--- src/rtl/mem_arb_pkg.sv ---
// Shared types and constants for the unified memory-port arbiter.
package mem_arb_pkg;

  // Transaction sequencing states.
  typedef enum logic [1:0] {
    IDLE    = 2'b00,
    REQ     = 2'b01,
    WAIT_RD = 2'b10,
    RESP    = 2'b11
  } arb_state_e;

  // Which requester owns the in-flight transaction.
  typedef enum logic [1:0] {
    OWN_NONE = 2'b00,
    OWN_IF   = 2'b01,
    OWN_D    = 2'b10
  } arb_owner_e;

  // Access size encodings on d_size_i / mem_size_o.
  localparam logic [1:0] SIZE_B = 2'b00;
  localparam logic [1:0] SIZE_H = 2'b01;
  localparam logic [1:0] SIZE_W = 2'b10;
  localparam logic [1:0] SIZE_D = 2'b11;

endpackage

--- src/rtl/mem_port_arbiter.sv ---
// Arbitrates the single memory port between instruction fetch and the
// data stage, one outstanding transaction at a time, with a streak counter
// that stops back-to-back data traffic from starving fetch.
module mem_port_arbiter
  import mem_arb_pkg::*;
#(
  parameter int XLEN         = 64,
  parameter int STARVE_LIMIT = 4
) (
  input  logic            clk,
  input  logic            rst,
  input  logic            if_req_i,
  input  logic [XLEN-1:0] if_addr_i,
  input  logic            if_kill_i,
  output logic            if_rvalid_o,
  output logic [XLEN-1:0] if_rdata_o,
  input  logic            d_req_i,
  input  logic            d_we_i,
  input  logic [XLEN-1:0] d_addr_i,
  input  logic [XLEN-1:0] d_wdata_i,
  input  logic [1:0]      d_size_i,
  output logic            d_done_o,
  output logic [XLEN-1:0] d_rdata_o,
  output logic            mem_req_o,
  output logic            mem_we_o,
  output logic [XLEN-1:0] mem_addr_o,
  output logic [XLEN-1:0] mem_wdata_o,
  output logic [1:0]      mem_size_o,
  input  logic            mem_gnt_i,
  input  logic            mem_rvalid_i,
  input  logic [XLEN-1:0] mem_rdata_i
);

  localparam int SW = $clog2(STARVE_LIMIT + 1);
  localparam logic [SW-1:0] STREAK_MAX = SW'(STARVE_LIMIT);

  arb_state_e      state_r;
  arb_owner_e      owner_r;
  logic [SW-1:0]   streak_r;
  logic            kill_pend_r;
  logic            if_rvalid_r;
  logic [XLEN-1:0] if_rdata_r;
  logic            d_done_r;
  logic [XLEN-1:0] d_rdata_r;
  logic            mem_req_r;
  logic            mem_we_r;
  logic [XLEN-1:0] mem_addr_r;
  logic [XLEN-1:0] mem_wdata_r;
  logic [1:0]      mem_size_r;

  logic            if_elig_s;
  logic            pick_if_s;
  logic            pick_d_s;
  logic            kill_now_s;

  assign if_elig_s  = if_req_i & ~if_kill_i;
  assign kill_now_s = (owner_r == OWN_IF) & if_kill_i;

  // Winner selection: data by default, fetch when it has been starved long enough.
  always_comb begin
    pick_if_s = 1'b0;
    pick_d_s  = 1'b0;
    if (d_req_i && !(if_elig_s && (streak_r == STREAK_MAX))) begin
      pick_d_s = 1'b1;
    end else if (if_elig_s) begin
      pick_if_s = 1'b1;
    end else begin
      pick_if_s = 1'b0;
      pick_d_s  = 1'b0;
    end
  end

  // Transaction FSM with owner, streak, kill flag and all registered outputs.
  always_ff @(posedge clk or posedge rst) begin
    if (rst) begin
      state_r     <= IDLE;
      owner_r     <= OWN_NONE;
      streak_r    <= '0;
      kill_pend_r <= 1'b0;
      if_rvalid_r <= 1'b0;
      if_rdata_r  <= '0;
      d_done_r    <= 1'b0;
      d_rdata_r   <= '0;
      mem_req_r   <= 1'b0;
      mem_we_r    <= 1'b0;
      mem_addr_r  <= '0;
      mem_wdata_r <= '0;
      mem_size_r  <= 2'b00;
    end else begin
      case (state_r)
        IDLE: begin
          if (pick_d_s) begin
            mem_req_r   <= 1'b1;
            mem_we_r    <= d_we_i;
            mem_addr_r  <= d_addr_i;
            mem_wdata_r <= d_wdata_i;
            mem_size_r  <= d_size_i;
            owner_r     <= OWN_D;
            state_r     <= REQ;
            if (!if_req_i) begin
              streak_r <= '0;
            end else if (streak_r != STREAK_MAX) begin
              streak_r <= streak_r + SW'(1);
            end
          end else if (pick_if_s) begin
            mem_req_r   <= 1'b1;
            mem_we_r    <= 1'b0;
            mem_addr_r  <= if_addr_i;
            mem_wdata_r <= '0;
            mem_size_r  <= SIZE_D;
            owner_r     <= OWN_IF;
            streak_r    <= '0;
            state_r     <= REQ;
          end
        end
        REQ: begin
          if (kill_now_s) begin
            kill_pend_r <= 1'b1;
          end
          if (mem_gnt_i) begin
            mem_req_r <= 1'b0;
            if (mem_we_r) begin
              d_done_r <= 1'b1;
              state_r  <= RESP;
            end else begin
              state_r <= WAIT_RD;
            end
          end
        end
        WAIT_RD: begin
          if (kill_now_s) begin
            kill_pend_r <= 1'b1;
          end
          if (mem_rvalid_i) begin
            state_r <= RESP;
            if (owner_r == OWN_IF) begin
              if_rdata_r  <= mem_rdata_i;
              if_rvalid_r <= ~(kill_pend_r | if_kill_i);
            end else begin
              d_rdata_r <= mem_rdata_i;
              d_done_r  <= 1'b1;
            end
          end
        end
        RESP: begin
          if_rvalid_r <= 1'b0;
          d_done_r    <= 1'b0;
          kill_pend_r <= 1'b0;
          owner_r     <= OWN_NONE;
          state_r     <= IDLE;
        end
        default: begin
          state_r     <= IDLE;
          owner_r     <= OWN_NONE;
          kill_pend_r <= 1'b0;
          mem_req_r   <= 1'b0;
          if_rvalid_r <= 1'b0;
          d_done_r    <= 1'b0;
        end
      endcase
    end
  end

  // A flush arriving in the response cycle itself still suppresses the fetch pulse.
  assign if_rvalid_o = if_rvalid_r & ~if_kill_i;
  assign if_rdata_o  = if_rdata_r;
  assign d_done_o    = d_done_r;
  assign d_rdata_o   = d_rdata_r;
  assign mem_req_o   = mem_req_r;
  assign mem_we_o    = mem_we_r;
  assign mem_addr_o  = mem_addr_r;
  assign mem_wdata_o = mem_wdata_r;
  assign mem_size_o  = mem_size_r;

endmodule

--- config.mk ---
export PLATFORM = ihp-sg13g2
export DESIGN_NAME = mem_port_arbiter
export DESIGN_NICKNAME = d
export VERILOG_FILES = /design/src/rtl/mem_arb_pkg.sv /design/src/rtl/mem_port_arbiter.sv
export SDC_FILE = /design/constraint.sdc
export NUM_CORES = 1
export LEC_CHECK = 0
export BUFFER_PORTS_ARGS = -buffer_cell sg13g2_buf_4
export CAP_MARGIN = 15
export CELL_PAD_IN_SITES_DETAIL_PLACEMENT = 1
export CELL_PAD_IN_SITES_GLOBAL_PLACEMENT = 2
export CORE_MARGIN = 20
export CORE_UTILIZATION = 35
export CTS_CLUSTER_DIAMETER = 60
export DETAILED_ROUTE_END_ITERATION = 8
export GPL_ROUTABILITY_DRIVEN = 1
export GPL_TIMING_DRIVEN = 0
export PLACE_DENSITY_LB_ADDON = 0.05
export SYNTH_ARGS = -nofsm -noshare
export SYNTH_HDL_FRONTEND = slang
export SYNTH_SLANG_ARGS = --single-unit
export TNS_END_PERCENT = 20
--- constraint.sdc ---
create_clock -name clk -period 13.8 [get_ports clk]
set_input_delay 2.76 -clock clk [delete_from_list [all_inputs] [get_ports clk]]
set_output_delay 2.76 -clock clk [all_outputs]
set_load 0.02 [all_outputs]
==> results.sh, run 1 <==
export IMPL_status="completed"
export IMPL_p_seq_share_pct=44.9
export IMPL_wl_metal2_um=34590
export IMPL_slew_headroom_pct=80.04
export IMPL_synth_area_leaders="dfrbpq_1 61%, mux2_1 11%, o21ai_1 6.0%"
export IMPL_synth_area_mm2=0.02156
export IMPL_slowest_delay_ns=0.13
export IMPL_first_pass_iters=4
export IMPL_grt_pass1_vias=10760
export IMPL_grt_overflow=0
export IMPL_cts_max_level=3
export IMPL_endpoint_kind="primary output"
export IMPL_postCtsSetupRepairBufs=0
export IMPL_synth_cells=988
export IMPL_wirelength_um=66980
export IMPL_switching_power_mw=0.9943
export IMPL_fp_dieH_um=288.2
export IMPL_tightest_slew_ns=0.5004
export IMPL_tap_cell_count=0
export IMPL_drc=0
export IMPL_drv_fanout=0
export IMPL_synth_top_area_share_pct=61.36
export IMPL_power_density_mw_per_mm2=116.1
export IMPL_crit_slowest_cell="buf_4"
export IMPL_clk_pin_slew_ns=0.03
export IMPL_syn_avg_cell_area_um2=21.82
export IMPL_start_kind="input pin"
export IMPL_layout_min_cycle_time_ns=5.802
export IMPL_cts_resized=0
export IMPL_die_x_um=288.2
export IMPL_area_delta_synth_final_pct=51.87
export IMPL_ys_ff_latch=270
export IMPL_pwr_share_comb_pct=31.9
export IMPL_swShare_pct=26.16
export IMPL_track_usage_pct=10.38
export IMPL_clk_path_buf_depth=3
export IMPL_p_clk_share_pct=23.3
export IMPL_clk_latency_ns=0.32
export IMPL_rsz0062_at_grt="false"
export IMPL_fmax_ghz=0.1724
export IMPL_yosys_warnings=1
export IMPL_io_buffers=526
export IMPL_gp_congestion=0.6190
export IMPL_period_share_pct=42.04
export IMPL_crit_top_cell="buf_4"
export IMPL_crit_buf_inv=2
export IMPL_arrival_ns=3.04
export IMPL_yosysSeqAreaShare_pct=61.36
export IMPL_crit_type="input pin to primary output"
export IMPL_layout_drive_gt1_share_pct=42.97
export IMPL_cts_root_buf="buf_8"
export IMPL_grt_max_degree=9
export IMPL_regArea_mm2=0.01323
export IMPL_crit_fanout=5
export IMPL_holdBufCountCts=0
export IMPL_hold_viol_final=0
export IMPL_timing_final_max_slew_violations=0
export IMPL_start_util_pct=35.98
export IMPL_min_path_type="register to register"
export IMPL_yosysTopAreaCell="dfrbpq_1"
export IMPL_cts_buffers_inserted=50
export IMPL_finalSetupViolations=0
export IMPL_coreArea_mm2=0.05992
export IMPL_cap_violations=0
export IMPL_fillers=3637
export IMPL_path_cells="buf_4 -> nor2b_1 -> buf_4"
export IMPL_antenna_found_initial=0
export IMPL_ant_nets=0
export IMPL_grt_pass1_wl_um=94840
export IMPL_highest_layer="Metal4"
export IMPL_ir_worst_vdd_mv=3.300
export IMPL_critical_path_required_ns=11.04
export IMPL_antennaDiodeCount=0
export IMPL_synth_cell_types=27
export IMPL_via_per_inst=5.699
export IMPL_wl_per_cell_um=39.26
export IMPL_multiInputGateArea_mm2=0.006022
export IMPL_dp_hpwl_um=55070
export IMPL_layout_cells_non_filler=1706
export IMPL_synth_nets=1254
export IMPL_wl_metal3_um=31160
export IMPL_die_area_mm2=0.08305
export IMPL_nets=1946
export IMPL_num_rows=64
export IMPL_vias=9722
export IMPL_tns_ns=0
export IMPL_p_leak_nw=1900
export IMPL_path_delay_family="buffers and inverters"
export IMPL_drtIter0Drc=481
export IMPL_cts_tree="built"
export IMPL_clock_skew_ns=0.01101
export IMPL_wl_metal4_um=1230
export IMPL_p_int_mw=2.805
export IMPL_numClockSinks=270
export IMPL_dp_cells=1628
export IMPL_io_pins=528
-- worst min-delay path, delay by kind of cell (launching register included) --
kind / cells / cell delay, ns
flops: 1 / 0.17
compound gates: 1 / 0.04
simple gates: 1 / 0.04
-- synth_stat cells --
cell type / n
dfrbpq_1: 270
o21ai_1: 143
inv_1: 138
mux2_1: 128
nand2_1: 72
a22oi_1: 66
and3_2: 65
buf_2: 18
buf_16: 17
buf_8: 16
buf_4: 12
buf_1: 10
a21oi_1: 6
nand3_1: 5
nand4_1: 3
nor2_1: 3
nor2_2: 3
nand2b_1: 2
nand3b_1: 2
nor2b_1: 2
a21o_1: 1
a221oi_1: 1
and3_1: 1
nor2b_2: 1
nor4_1: 1
or2_1: 1
or4_1: 1
-- registers in the layout, summed over array words and instances, names as in the netlist --
register / flops
d_done_o: 1
d_rdata_o: 64
if_rdata_o: 64
if_rvalid_r: 1
kill_pend_r: 1
mem_addr_o: 64
mem_req_o: 1
mem_size_o: 2
mem_wdata_o: 64
mem_we_o: 1
owner_r: 2
state_r: 2
streak_r: 3
-- power by group through the flow --
stage	Combinational [mW]	Sequential, mW	Clock (mW)
after CTS	1.23	1.71	0.892
after floorplan	0.381	1.90	0
after global placement	1.19	1.73	0
after detailed placement	1.23	1.71	0
after global routing	1.30	1.73	0.923
final	1.21	1.70	0.884
-- layout by cell type, fill, tap and decap left out, types with 3 or more instances in the layout --
cell type  synthesis  final
inv_4              0      4
buf_1             10    124
buf_2             18     18
nand4_1            3      3
inv_1            138    141
nor2_1             3      3
nor2_2             3      3
nand2_1           72     72
a22oi_1           66     66
o21ai_1          143    143
inv_2              0      5
and3_2            65     65
buf_8             16     33
a21oi_1            6      6
buf_4             12    538
mux2_1           128    128
buf_16            17     66
dfrbpq_1         270    270
nand3_1            5      5
-- metrics by stage --
step	worst slack, ns	hold slack (ns)	cell area, um2	utilization [%]	total power [mW]
after floorplan	6.273	0.2599	21560	-	2.277
after global placement	4.046	0.2735	29190	48.72	2.918
after detailed placement	7.977	0.2783	30020	50.10	2.939
after CTS	7.974	0.2855	32740	54.64	3.831
after global routing	7.954	0.3010	32740	54.64	3.952
final	7.998	0.2826	32740	54.64	3.801
-- cell type report --
cell class | count | area share [%]
inverter | 138 | 2.294
clock inverter | 12 | 0.2937
sequential | 270 | 40.40
buffer | 73 | 4.760
clock buffer | 66 | 8.013
multi-input combinational | 507 | 18.39
timing repair buffer | 640 | 25.85
-- logic make-up (layout without fill, tap and decap cells) --
group,count (synthesis),count (layout),share of synthesized area (%)
AOI/OAI and AO/OA,217,217,9.719
buffers and inverters,211,929,10.71
DFF,270,270,61.36
muxes,128,128,10.77
and+or+nand+nor,162,162,7.432
-- path summary, 6_finish.rpt --
check | depth (start not counted) | startpoint | end | slack [ns]
min in group asynchronous | 4 | rst | mem_wdata_o[57] | 3.03
max in group asynchronous | 7 | rst | mem_wdata_o[4] | 9.94
hold / removal | 2 | mem_wdata_o[18] | mem_wdata_o[18] | 0.28
hold reg to reg | 2 | mem_wdata_o[18] | mem_wdata_o[18] | 0.28
setup / recovery | 3 | if_kill_i | if_rvalid_o | 8.00
setup reg to reg | 12 | state_r[1] | mem_we_o | 11.90
-- layer usage --
layer   vias up  GRT usage (%)
Metal3      116          17.05
Metal4        0         0.1385
Metal1     4995              -
Metal5        -              0
Metal2     4611          25.15
(Power assumes the default switching activity.)
==> run 2: changes to the inputs <==
--- a/config.mk
+++ b/config.mk
@@ -5,12 +5,13 @@
 export SDC_FILE = /design/constraint.sdc
 export NUM_CORES = 1
 export LEC_CHECK = 0
+export ABC_AREA = 1
 export BUFFER_PORTS_ARGS = -buffer_cell sg13g2_buf_4
 export CAP_MARGIN = 15
 export CELL_PAD_IN_SITES_DETAIL_PLACEMENT = 1
 export CELL_PAD_IN_SITES_GLOBAL_PLACEMENT = 2
 export CORE_MARGIN = 20
-export CORE_UTILIZATION = 35
+export CORE_UTILIZATION = 31
 export CTS_CLUSTER_DIAMETER = 60
 export DETAILED_ROUTE_END_ITERATION = 8
 export GPL_ROUTABILITY_DRIVEN = 1
==> constraint.sdc (replaced) <==
create_clock -name clk -period 5.4 [get_ports clk]
set_input_delay 1.08 -clock clk [delete_from_list [all_inputs] [get_ports clk]]
set_output_delay 1.08 -clock clk [all_outputs]
set_load 0.02 [all_outputs]
==> run 2 against run 1 <==
  * Setup slack got worse by 5.0 ns
  * Sequential share of layout area up 0.52 points
  * Sequential cell count is the same
  * Critical path depth stayed put
  * Count of clock-buffer cells in the layout decreased by 2
  * Combinational power is 140% higher
  * Clock power rose to 2.5 times the previous value
  * First-iteration DRC count down 4.6%
  * Non-clock buffer count rose by 37
  * Synthesized cell count grew 23%
  * Core utilization down 6.3 points
  * Cell count up 15%
==> results.sh, run 2 <==
export IMPL_layout_drive_gt1_share_pct=34.24
export IMPL_ir_worst_vdd_mv=8.382
export IMPL_swShare_pct=27.67
export IMPL_synth_nets=1480
export IMPL_io_buffers=526
export IMPL_p_seq_share_pct=45.2
export IMPL_wl_metal3_um=34850
export IMPL_first_pass_iters=4
export IMPL_grt_overflow=0
export IMPL_rr_worst_depth=12
export IMPL_ys_flop_type="dfrbpq_1"
export IMPL_hold_viol_final=0
export IMPL_start_kind="input pin"
export IMPL_antenna_found_initial=0
export IMPL_yosysMostFrequentCell="nand2_1"
export IMPL_synth_cell_types=25
export IMPL_rsz0062_at_grt="false"
export IMPL_endpoint_kind="primary output"
export IMPL_coreArea_mm2=0.06687
export IMPL_drc=0
export IMPL_arrival_ns=1.35
export IMPL_r2r_end="mem_wdata_o[0]"
export IMPL_rrSetupSlack_ns=3.59
export IMPL_power_density_mw_per_mm2=290.6
export IMPL_antennaDiodeCount=0
export IMPL_yosysTopAreaCell="dfrbpq_1"
export IMPL_status="completed"
export IMPL_timing_final_max_slew_violations=0
export IMPL_vias=10980
export IMPL_wl_metal2_um=37340
export IMPL_synth_common_cells="279 x nand2_1, 270 x dfrbpq_1, 199 x o21ai_1, 146 x inv_1, 135 x nand3_1"
export IMPL_grt_max_degree=9
export IMPL_syn_avg_cell_area_um2=17.33
export IMPL_postCtsSetupRepairBufs=0
export IMPL_synth_area_leaders="dfrbpq_1 63%, nand2_1 9.6%, o21ai_1 8.6%"
export IMPL_fin_hold_ws_ns=0.2874
export IMPL_numClockSinks=270
export IMPL_drtIter0Drc=459
export IMPL_path_cells="buf_4 -> nor2b_1 -> buf_4"
export IMPL_cts_resized=0
export IMPL_cts_buffers_inserted=50
export IMPL_cts_root_buf="buf_8"
export IMPL_holdBufCountCts=0
export IMPL_p_int_mw=6.793
export IMPL_period_share_pct=44.99
export IMPL_tightest_slew_ns=0.2873
export IMPL_track_usage_pct=10.37
export IMPL_finalSetupViolations=0
export IMPL_crit_slowest_cell="buf_4"
export IMPL_io_pins=528
export IMPL_via_per_inst=5.621
export IMPL_start_util_pct=31.46
export IMPL_pwr_share_comb_pct=31.0
export IMPL_switching_power_mw=2.599
export IMPL_synth_top_area_share_pct=62.87
export IMPL_grt_pass1_vias=12260
export IMPL_endpoint="if_rvalid_o"
export IMPL_p_clk_share_pct=23.9
export IMPL_yosys_warnings=1
export IMPL_crit_start="if_kill_i"
export IMPL_layout_min_cycle_time_ns=2.430
export IMPL_worst_path_stages=3
export IMPL_dp_hpwl_um=60110
export IMPL_cts_max_level=3
export IMPL_min_path_type="register to register"
export IMPL_clk_latency_ns=0.33
export IMPL_synth_cells=1214
export IMPL_clk_path_buf_depth=3
export IMPL_ys_ff_latch=270
export IMPL_die_x_um=300.5
export IMPL_path_delay_family="buffers and inverters"
export IMPL_die_area_mm2=0.09030
export IMPL_slew_headroom_pct=88.54
export IMPL_crit_buf_inv=2
export IMPL_wl_metal4_um=857
export IMPL_cap_violations=0
export IMPL_fp_dieH_um=300.5
export IMPL_gp_congestion=0.5891
export IMPL_synth_area_mm2=0.02104
export IMPL_area_delta_synth_final_pct=53.64
export IMPL_crit_type="input pin to primary output"
export IMPL_clock_skew_ns=0.01356
export IMPL_nets=2191
export IMPL_final_common_cell="buf_4"
export IMPL_utilization_pct=48.34
export IMPL_ant_nets=0
export IMPL_wirelength_um=73060
export IMPL_cts_tree="built"
export IMPL_yosysSeqAreaShare_pct=62.87
export IMPL_crit_top_cell="buf_4"
export IMPL_critical_path_required_ns=4.32
export IMPL_fmax_ghz=0.4116
export IMPL_timing_rr_start="streak_r[0]"
export IMPL_wl_per_cell_um=37.39
export IMPL_crit_fanout=5
export IMPL_drv_fanout=0
export IMPL_num_rows=68
export IMPL_clk_pin_slew_ns=0.02
export IMPL_grt_pass1_wl_um=102900
export IMPL_tns_ns=0
export IMPL_p_leak_nw=2277
export IMPL_layout_common_cells="547 x buf_4, 279 x nand2_1, 270 x dfrbpq_1, 199 x o21ai_1, 162 x buf_1"
export IMPL_tap_cell_count=0
export IMPL_slowest_delay_ns=0.13
run 2: cell count changes after synthesis, moves of 19 or more:
| cell | previous run | this run |
|---|---|---|
| o21ai_1 | 143 | 199 |
| nand2_1 | 72 | 279 |
| mux2_1 | 128 | 0 |
| a22oi_1 | 66 | 2 |
| buf_1 | 10 | 29 |
| and3_2 | 65 | 0 |
| nand3_1 | 5 | 135 |
| nand4_1 | 3 | 65 |
run 2: cell type report:
type	instances	area, um2
Buffer	91	974.3
Multi-Input combinational cell	705	6024
Clock inverter	17	107.1
Sequential cell	270	13230
Clock buffer	64	2576
Fill cell	4443	34550
Inverter	148	814.7
Timing Repair Buffer	659	8600
run 2: cells by family after synthesis:
family	count (synthesis)	share of synthesized area, %
AND/OR/NAND/NOR	499	19.68
flip-flops	270	62.87
buffers and inverters	239	8.495
AO/OA/AOI/OAI	205	8.883
XOR/XNOR	1	0.06900
run 2: worst reg2reg max path: cells and delay by family (launching register included):
family	cells	stage delay (ns)
AOI/OAI and AO/OA	1	0.05
and+or+nand+nor	5	0.37
buffers and inverters	6	1.00
DFF	1	0.23
run 2: layer usage:
metal | part of all wire [%] | global-route usage [%] | up-vias
Metal5 | 0.014 | 0 | -
Metal4 | 1.2 | 0 | 2
Metal3 | 48 | 17.58 | 108
Metal1 | - | - | 5671
Metal2 | 51 | 24.56 | 5202
run 2: power by group through the flow:
stage	Combinational (mW)	Clock [mW]	Sequential [mW]
floorplan	0.832	0	4.69
global placement	2.84	0	4.28
detailed placement	2.95	0	4.26
CTS	2.96	2.26	4.25
global route	3.16	2.35	4.31
finish	2.91	2.24	4.24
run 2: through the flow:
stage	total power, mW	std cells	setup slack (ns)	area, um2
finish	9.395	1954	2.970	32320
floorplan	5.522	1214	1.807	21040
CTS	9.475	1954	2.961	32320
detailed placement	7.212	1873	2.666	29640
global route	9.813	1954	2.888	32320
global placement	7.120	1740	0.4563	28670
run 2: worst min-delay path by stage:
stage	from	to	cells past startpoint
floorplan	kill_pend_r	kill_pend_r	2
global placement	kill_pend_r	kill_pend_r	2
detailed placement	d_rdata_o[34]	d_rdata_o[34]	2
CTS	d_rdata_o[34]	d_rdata_o[34]	2
global route	if_rdata_o[33]	if_rdata_o[33]	2
finish	d_rdata_o[34]	d_rdata_o[34]	2
==> run 3: changes to the inputs <==
==> constraint.sdc (replaced) <==
create_clock -name clk -period 2.32 [get_ports clk]
set_input_delay 0.464 -clock clk [delete_from_list [all_inputs] [get_ports clk]]
set_output_delay 0.464 -clock clk [all_outputs]
set_load 0.02 [all_outputs]
==> run 3 against run 2 <==
  * Clock skew shrank 0.0054 ns
  * Clock power grew 130%
  * Critical path depth grew 9
  * Die area is the same
  * Cell count shrank 0.20%
  * Sequential cell count is the same
  * Final area is essentially flat
  * Via count grew 0.12%
  * Total power grew 130%
  * Register-to-register slack lost 3.0 ns
  * Critical path type is now register to register
==> results.sh, run 3 (same netlist as run 2, synthesis figures left out) <==
export IMPL_drc=0
export IMPL_cts_tree="built"
export IMPL_area_delta_synth_final_pct=53.51
export IMPL_hold_viol_final=0
export IMPL_min_path_type="register to register"
export IMPL_path_cells="nor2_2 -> nand3_1 -> buf_1 -> nand2_2 -> nor2_1 -> buf_2 -> buf_8 -> buf_1 -> buf_8 -> buf_1 -> nand2_1 -> o21ai_1"
export IMPL_critical_path_required_ns=2.51
export IMPL_track_usage_pct=10.33
export IMPL_dp_hpwl_um=60170
export IMPL_antennaDiodeCount=0
export IMPL_nets=2190
export IMPL_numClockSinks=270
export IMPL_crit_buf_inv=6
export IMPL_worst_path_stages=12
export IMPL_io_buffers=526
export IMPL_clk_pin_slew_ns=0.03
export IMPL_crit_start="streak_r[0]"
export IMPL_endpoint="mem_wdata_o[5]"
export IMPL_crit_slowest_cell="dfrbpq_1"
export IMPL_start_kind="register"
export IMPL_r2r_end="mem_wdata_o[5]"
export IMPL_layout_common_cells="547 x buf_4, 279 x nand2_1, 270 x dfrbpq_1, 199 x o21ai_1, 161 x buf_1"
export IMPL_timing_rr_start="streak_r[0]"
export IMPL_antenna_found_initial=0
export IMPL_crit_type="register to register"
export IMPL_slowest_delay_ns=0.23
export IMPL_ant_nets=0
export IMPL_clock_skew_ns=0.008193
export IMPL_utilization_pct=48.29
export IMPL_status="completed"
export IMPL_layout_cells_non_filler=1950
export IMPL_cts_resized=0
export IMPL_rrSetupSlack_ns=0.60
export IMPL_clk_path_buf_depth=3
export IMPL_num_rows=68
export IMPL_drtIter0Drc=443
export IMPL_drv_fanout=0
export IMPL_holdBufCountCts=0
export IMPL_start_util_pct=31.46
export IMPL_die_x_um=300.5
export IMPL_endpoint_kind="register"
export IMPL_tap_cell_count=0
export IMPL_vias=11000
export IMPL_crit_fanout=8
export IMPL_wl_per_cell_um=37.25
export IMPL_grt_overflow=0
export IMPL_io_pins=528
export IMPL_via_per_inst=5.639
export IMPL_rsz0062_at_grt="false"
export IMPL_grt_pass1_vias=12540
export IMPL_cap_violations=0
export IMPL_layout_min_cycle_time_ns=1.715
export IMPL_grt_max_degree=9
export IMPL_cts_root_buf="buf_8"
export IMPL_arrival_ns=1.90
export IMPL_rr_worst_depth=12
export IMPL_clk_latency_ns=0.32
export IMPL_cts_buffers_inserted=50
export IMPL_p_leak_nw=2295
export IMPL_power_density_mw_per_mm2=675.6
export IMPL_wl_metal4_um=674
export IMPL_coreArea_mm2=0.06687
export IMPL_wl_metal3_um=33980
export IMPL_timing_final_max_slew_violations=0
export IMPL_layout_drive_gt1_share_pct=34.31
export IMPL_grt_pass1_wl_um=103200
export IMPL_fp_dieH_um=300.5
export IMPL_period_share_pct=73.94
export IMPL_crit_top_cell="buf_1"
export IMPL_die_area_mm2=0.09030
export IMPL_finalSetupViolations=0
export IMPL_place_ws_ns=0.2578
export IMPL_fmax_ghz=0.5829
export IMPL_wl_metal2_um=37980
export IMPL_tightest_slew_ns=0.2867
export IMPL_postCtsSetupRepairBufs=0
export IMPL_cts_max_level=3
export IMPL_slew_headroom_pct=88.57
export IMPL_dp_cells=1872
export IMPL_setup_ws_ns=0.6046
export IMPL_final_common_cell="buf_4"
export IMPL_highest_layer="Metal4"
export IMPL_ir_worst_vdd_mv=18.26
export IMPL_gp_congestion=0.5889
export IMPL_wirelength_um=72630
export IMPL_path_delay_family="buffers and inverters"
export IMPL_first_pass_iters=4
==> run 3: worst min-delay path: cells and delay by family (launching register included) <==
kind            cells  cell delay [ns]
flops               1             0.18
simple gates        1             0.04
compound gates      1             0.04
==> run 3: cell type report <==
| class | count | area [um2] |
|---|---|---|
| multi-input combinational | 705 | 6024 |
| clock buffer | 63 | 2553 |
| buffer | 91 | 974.3 |
| inverter | 148 | 818.3 |
| clock inverter | 15 | 105.2 |
| sequential | 270 | 13230 |
| timing repair buffer | 658 | 8593 |
| fill | 4385 | 34580 |
==> run 3: per-layer routing <==
metal   global-route usage, %  vias to the layer above
Metal5                      0                        -
Metal4                      0                        0
Metal3                  17.28                       79
Metal2                  24.78                     5261
Metal1                      -                     5656
==> run 3: through the flow <==
step | setup TNS [ns] | hold slack, ns | total power, mW | instance area, um2
floorplan | 0 | 0.2645 | 12.82 | 21040
global placement | -61.08 | 0.2767 | 16.52 | 28680
detailed placement | 0 | 0.2839 | 16.79 | 29640
CTS | 0 | 0.2622 | 22.01 | 32290
global route | 0 | 0.2556 | 22.77 | 32290
finish | 0 | 0.2886 | 21.82 | 32290
==> run 3: worst min-delay path by stage <==
| stage | depth (start not counted) | startpoint | end | slack (ns) |
|---|---|---|---|---|
| 3_3_place_gp | 2 | kill_pend_r | kill_pend_r | 0.28 |
| 4_1_cts | 3 | d_wdata_i[34] | mem_wdata_o[34] | 0.26 |
| 5_1_grt | 3 | d_wdata_i[41] | mem_wdata_o[41] | 0.26 |
| 6_report | 2 | d_rdata_o[7] | d_rdata_o[7] | 0.29 |
| 2_1_floorplan | 2 | kill_pend_r | kill_pend_r | 0.26 |
| 3_5_place_dp | 2 | d_rdata_o[7] | d_rdata_o[7] | 0.28 |
==> run 3: power breakdown <==
| part | switching (mW) | total (mW) | internal [mW] |
|---|---|---|---|
| Clock | 1.64 | 5.16 | 3.52 |
| Combinational | 3.67 | 6.77 | 3.10 |
| Sequential | 0.725 | 9.89 | 9.17 |
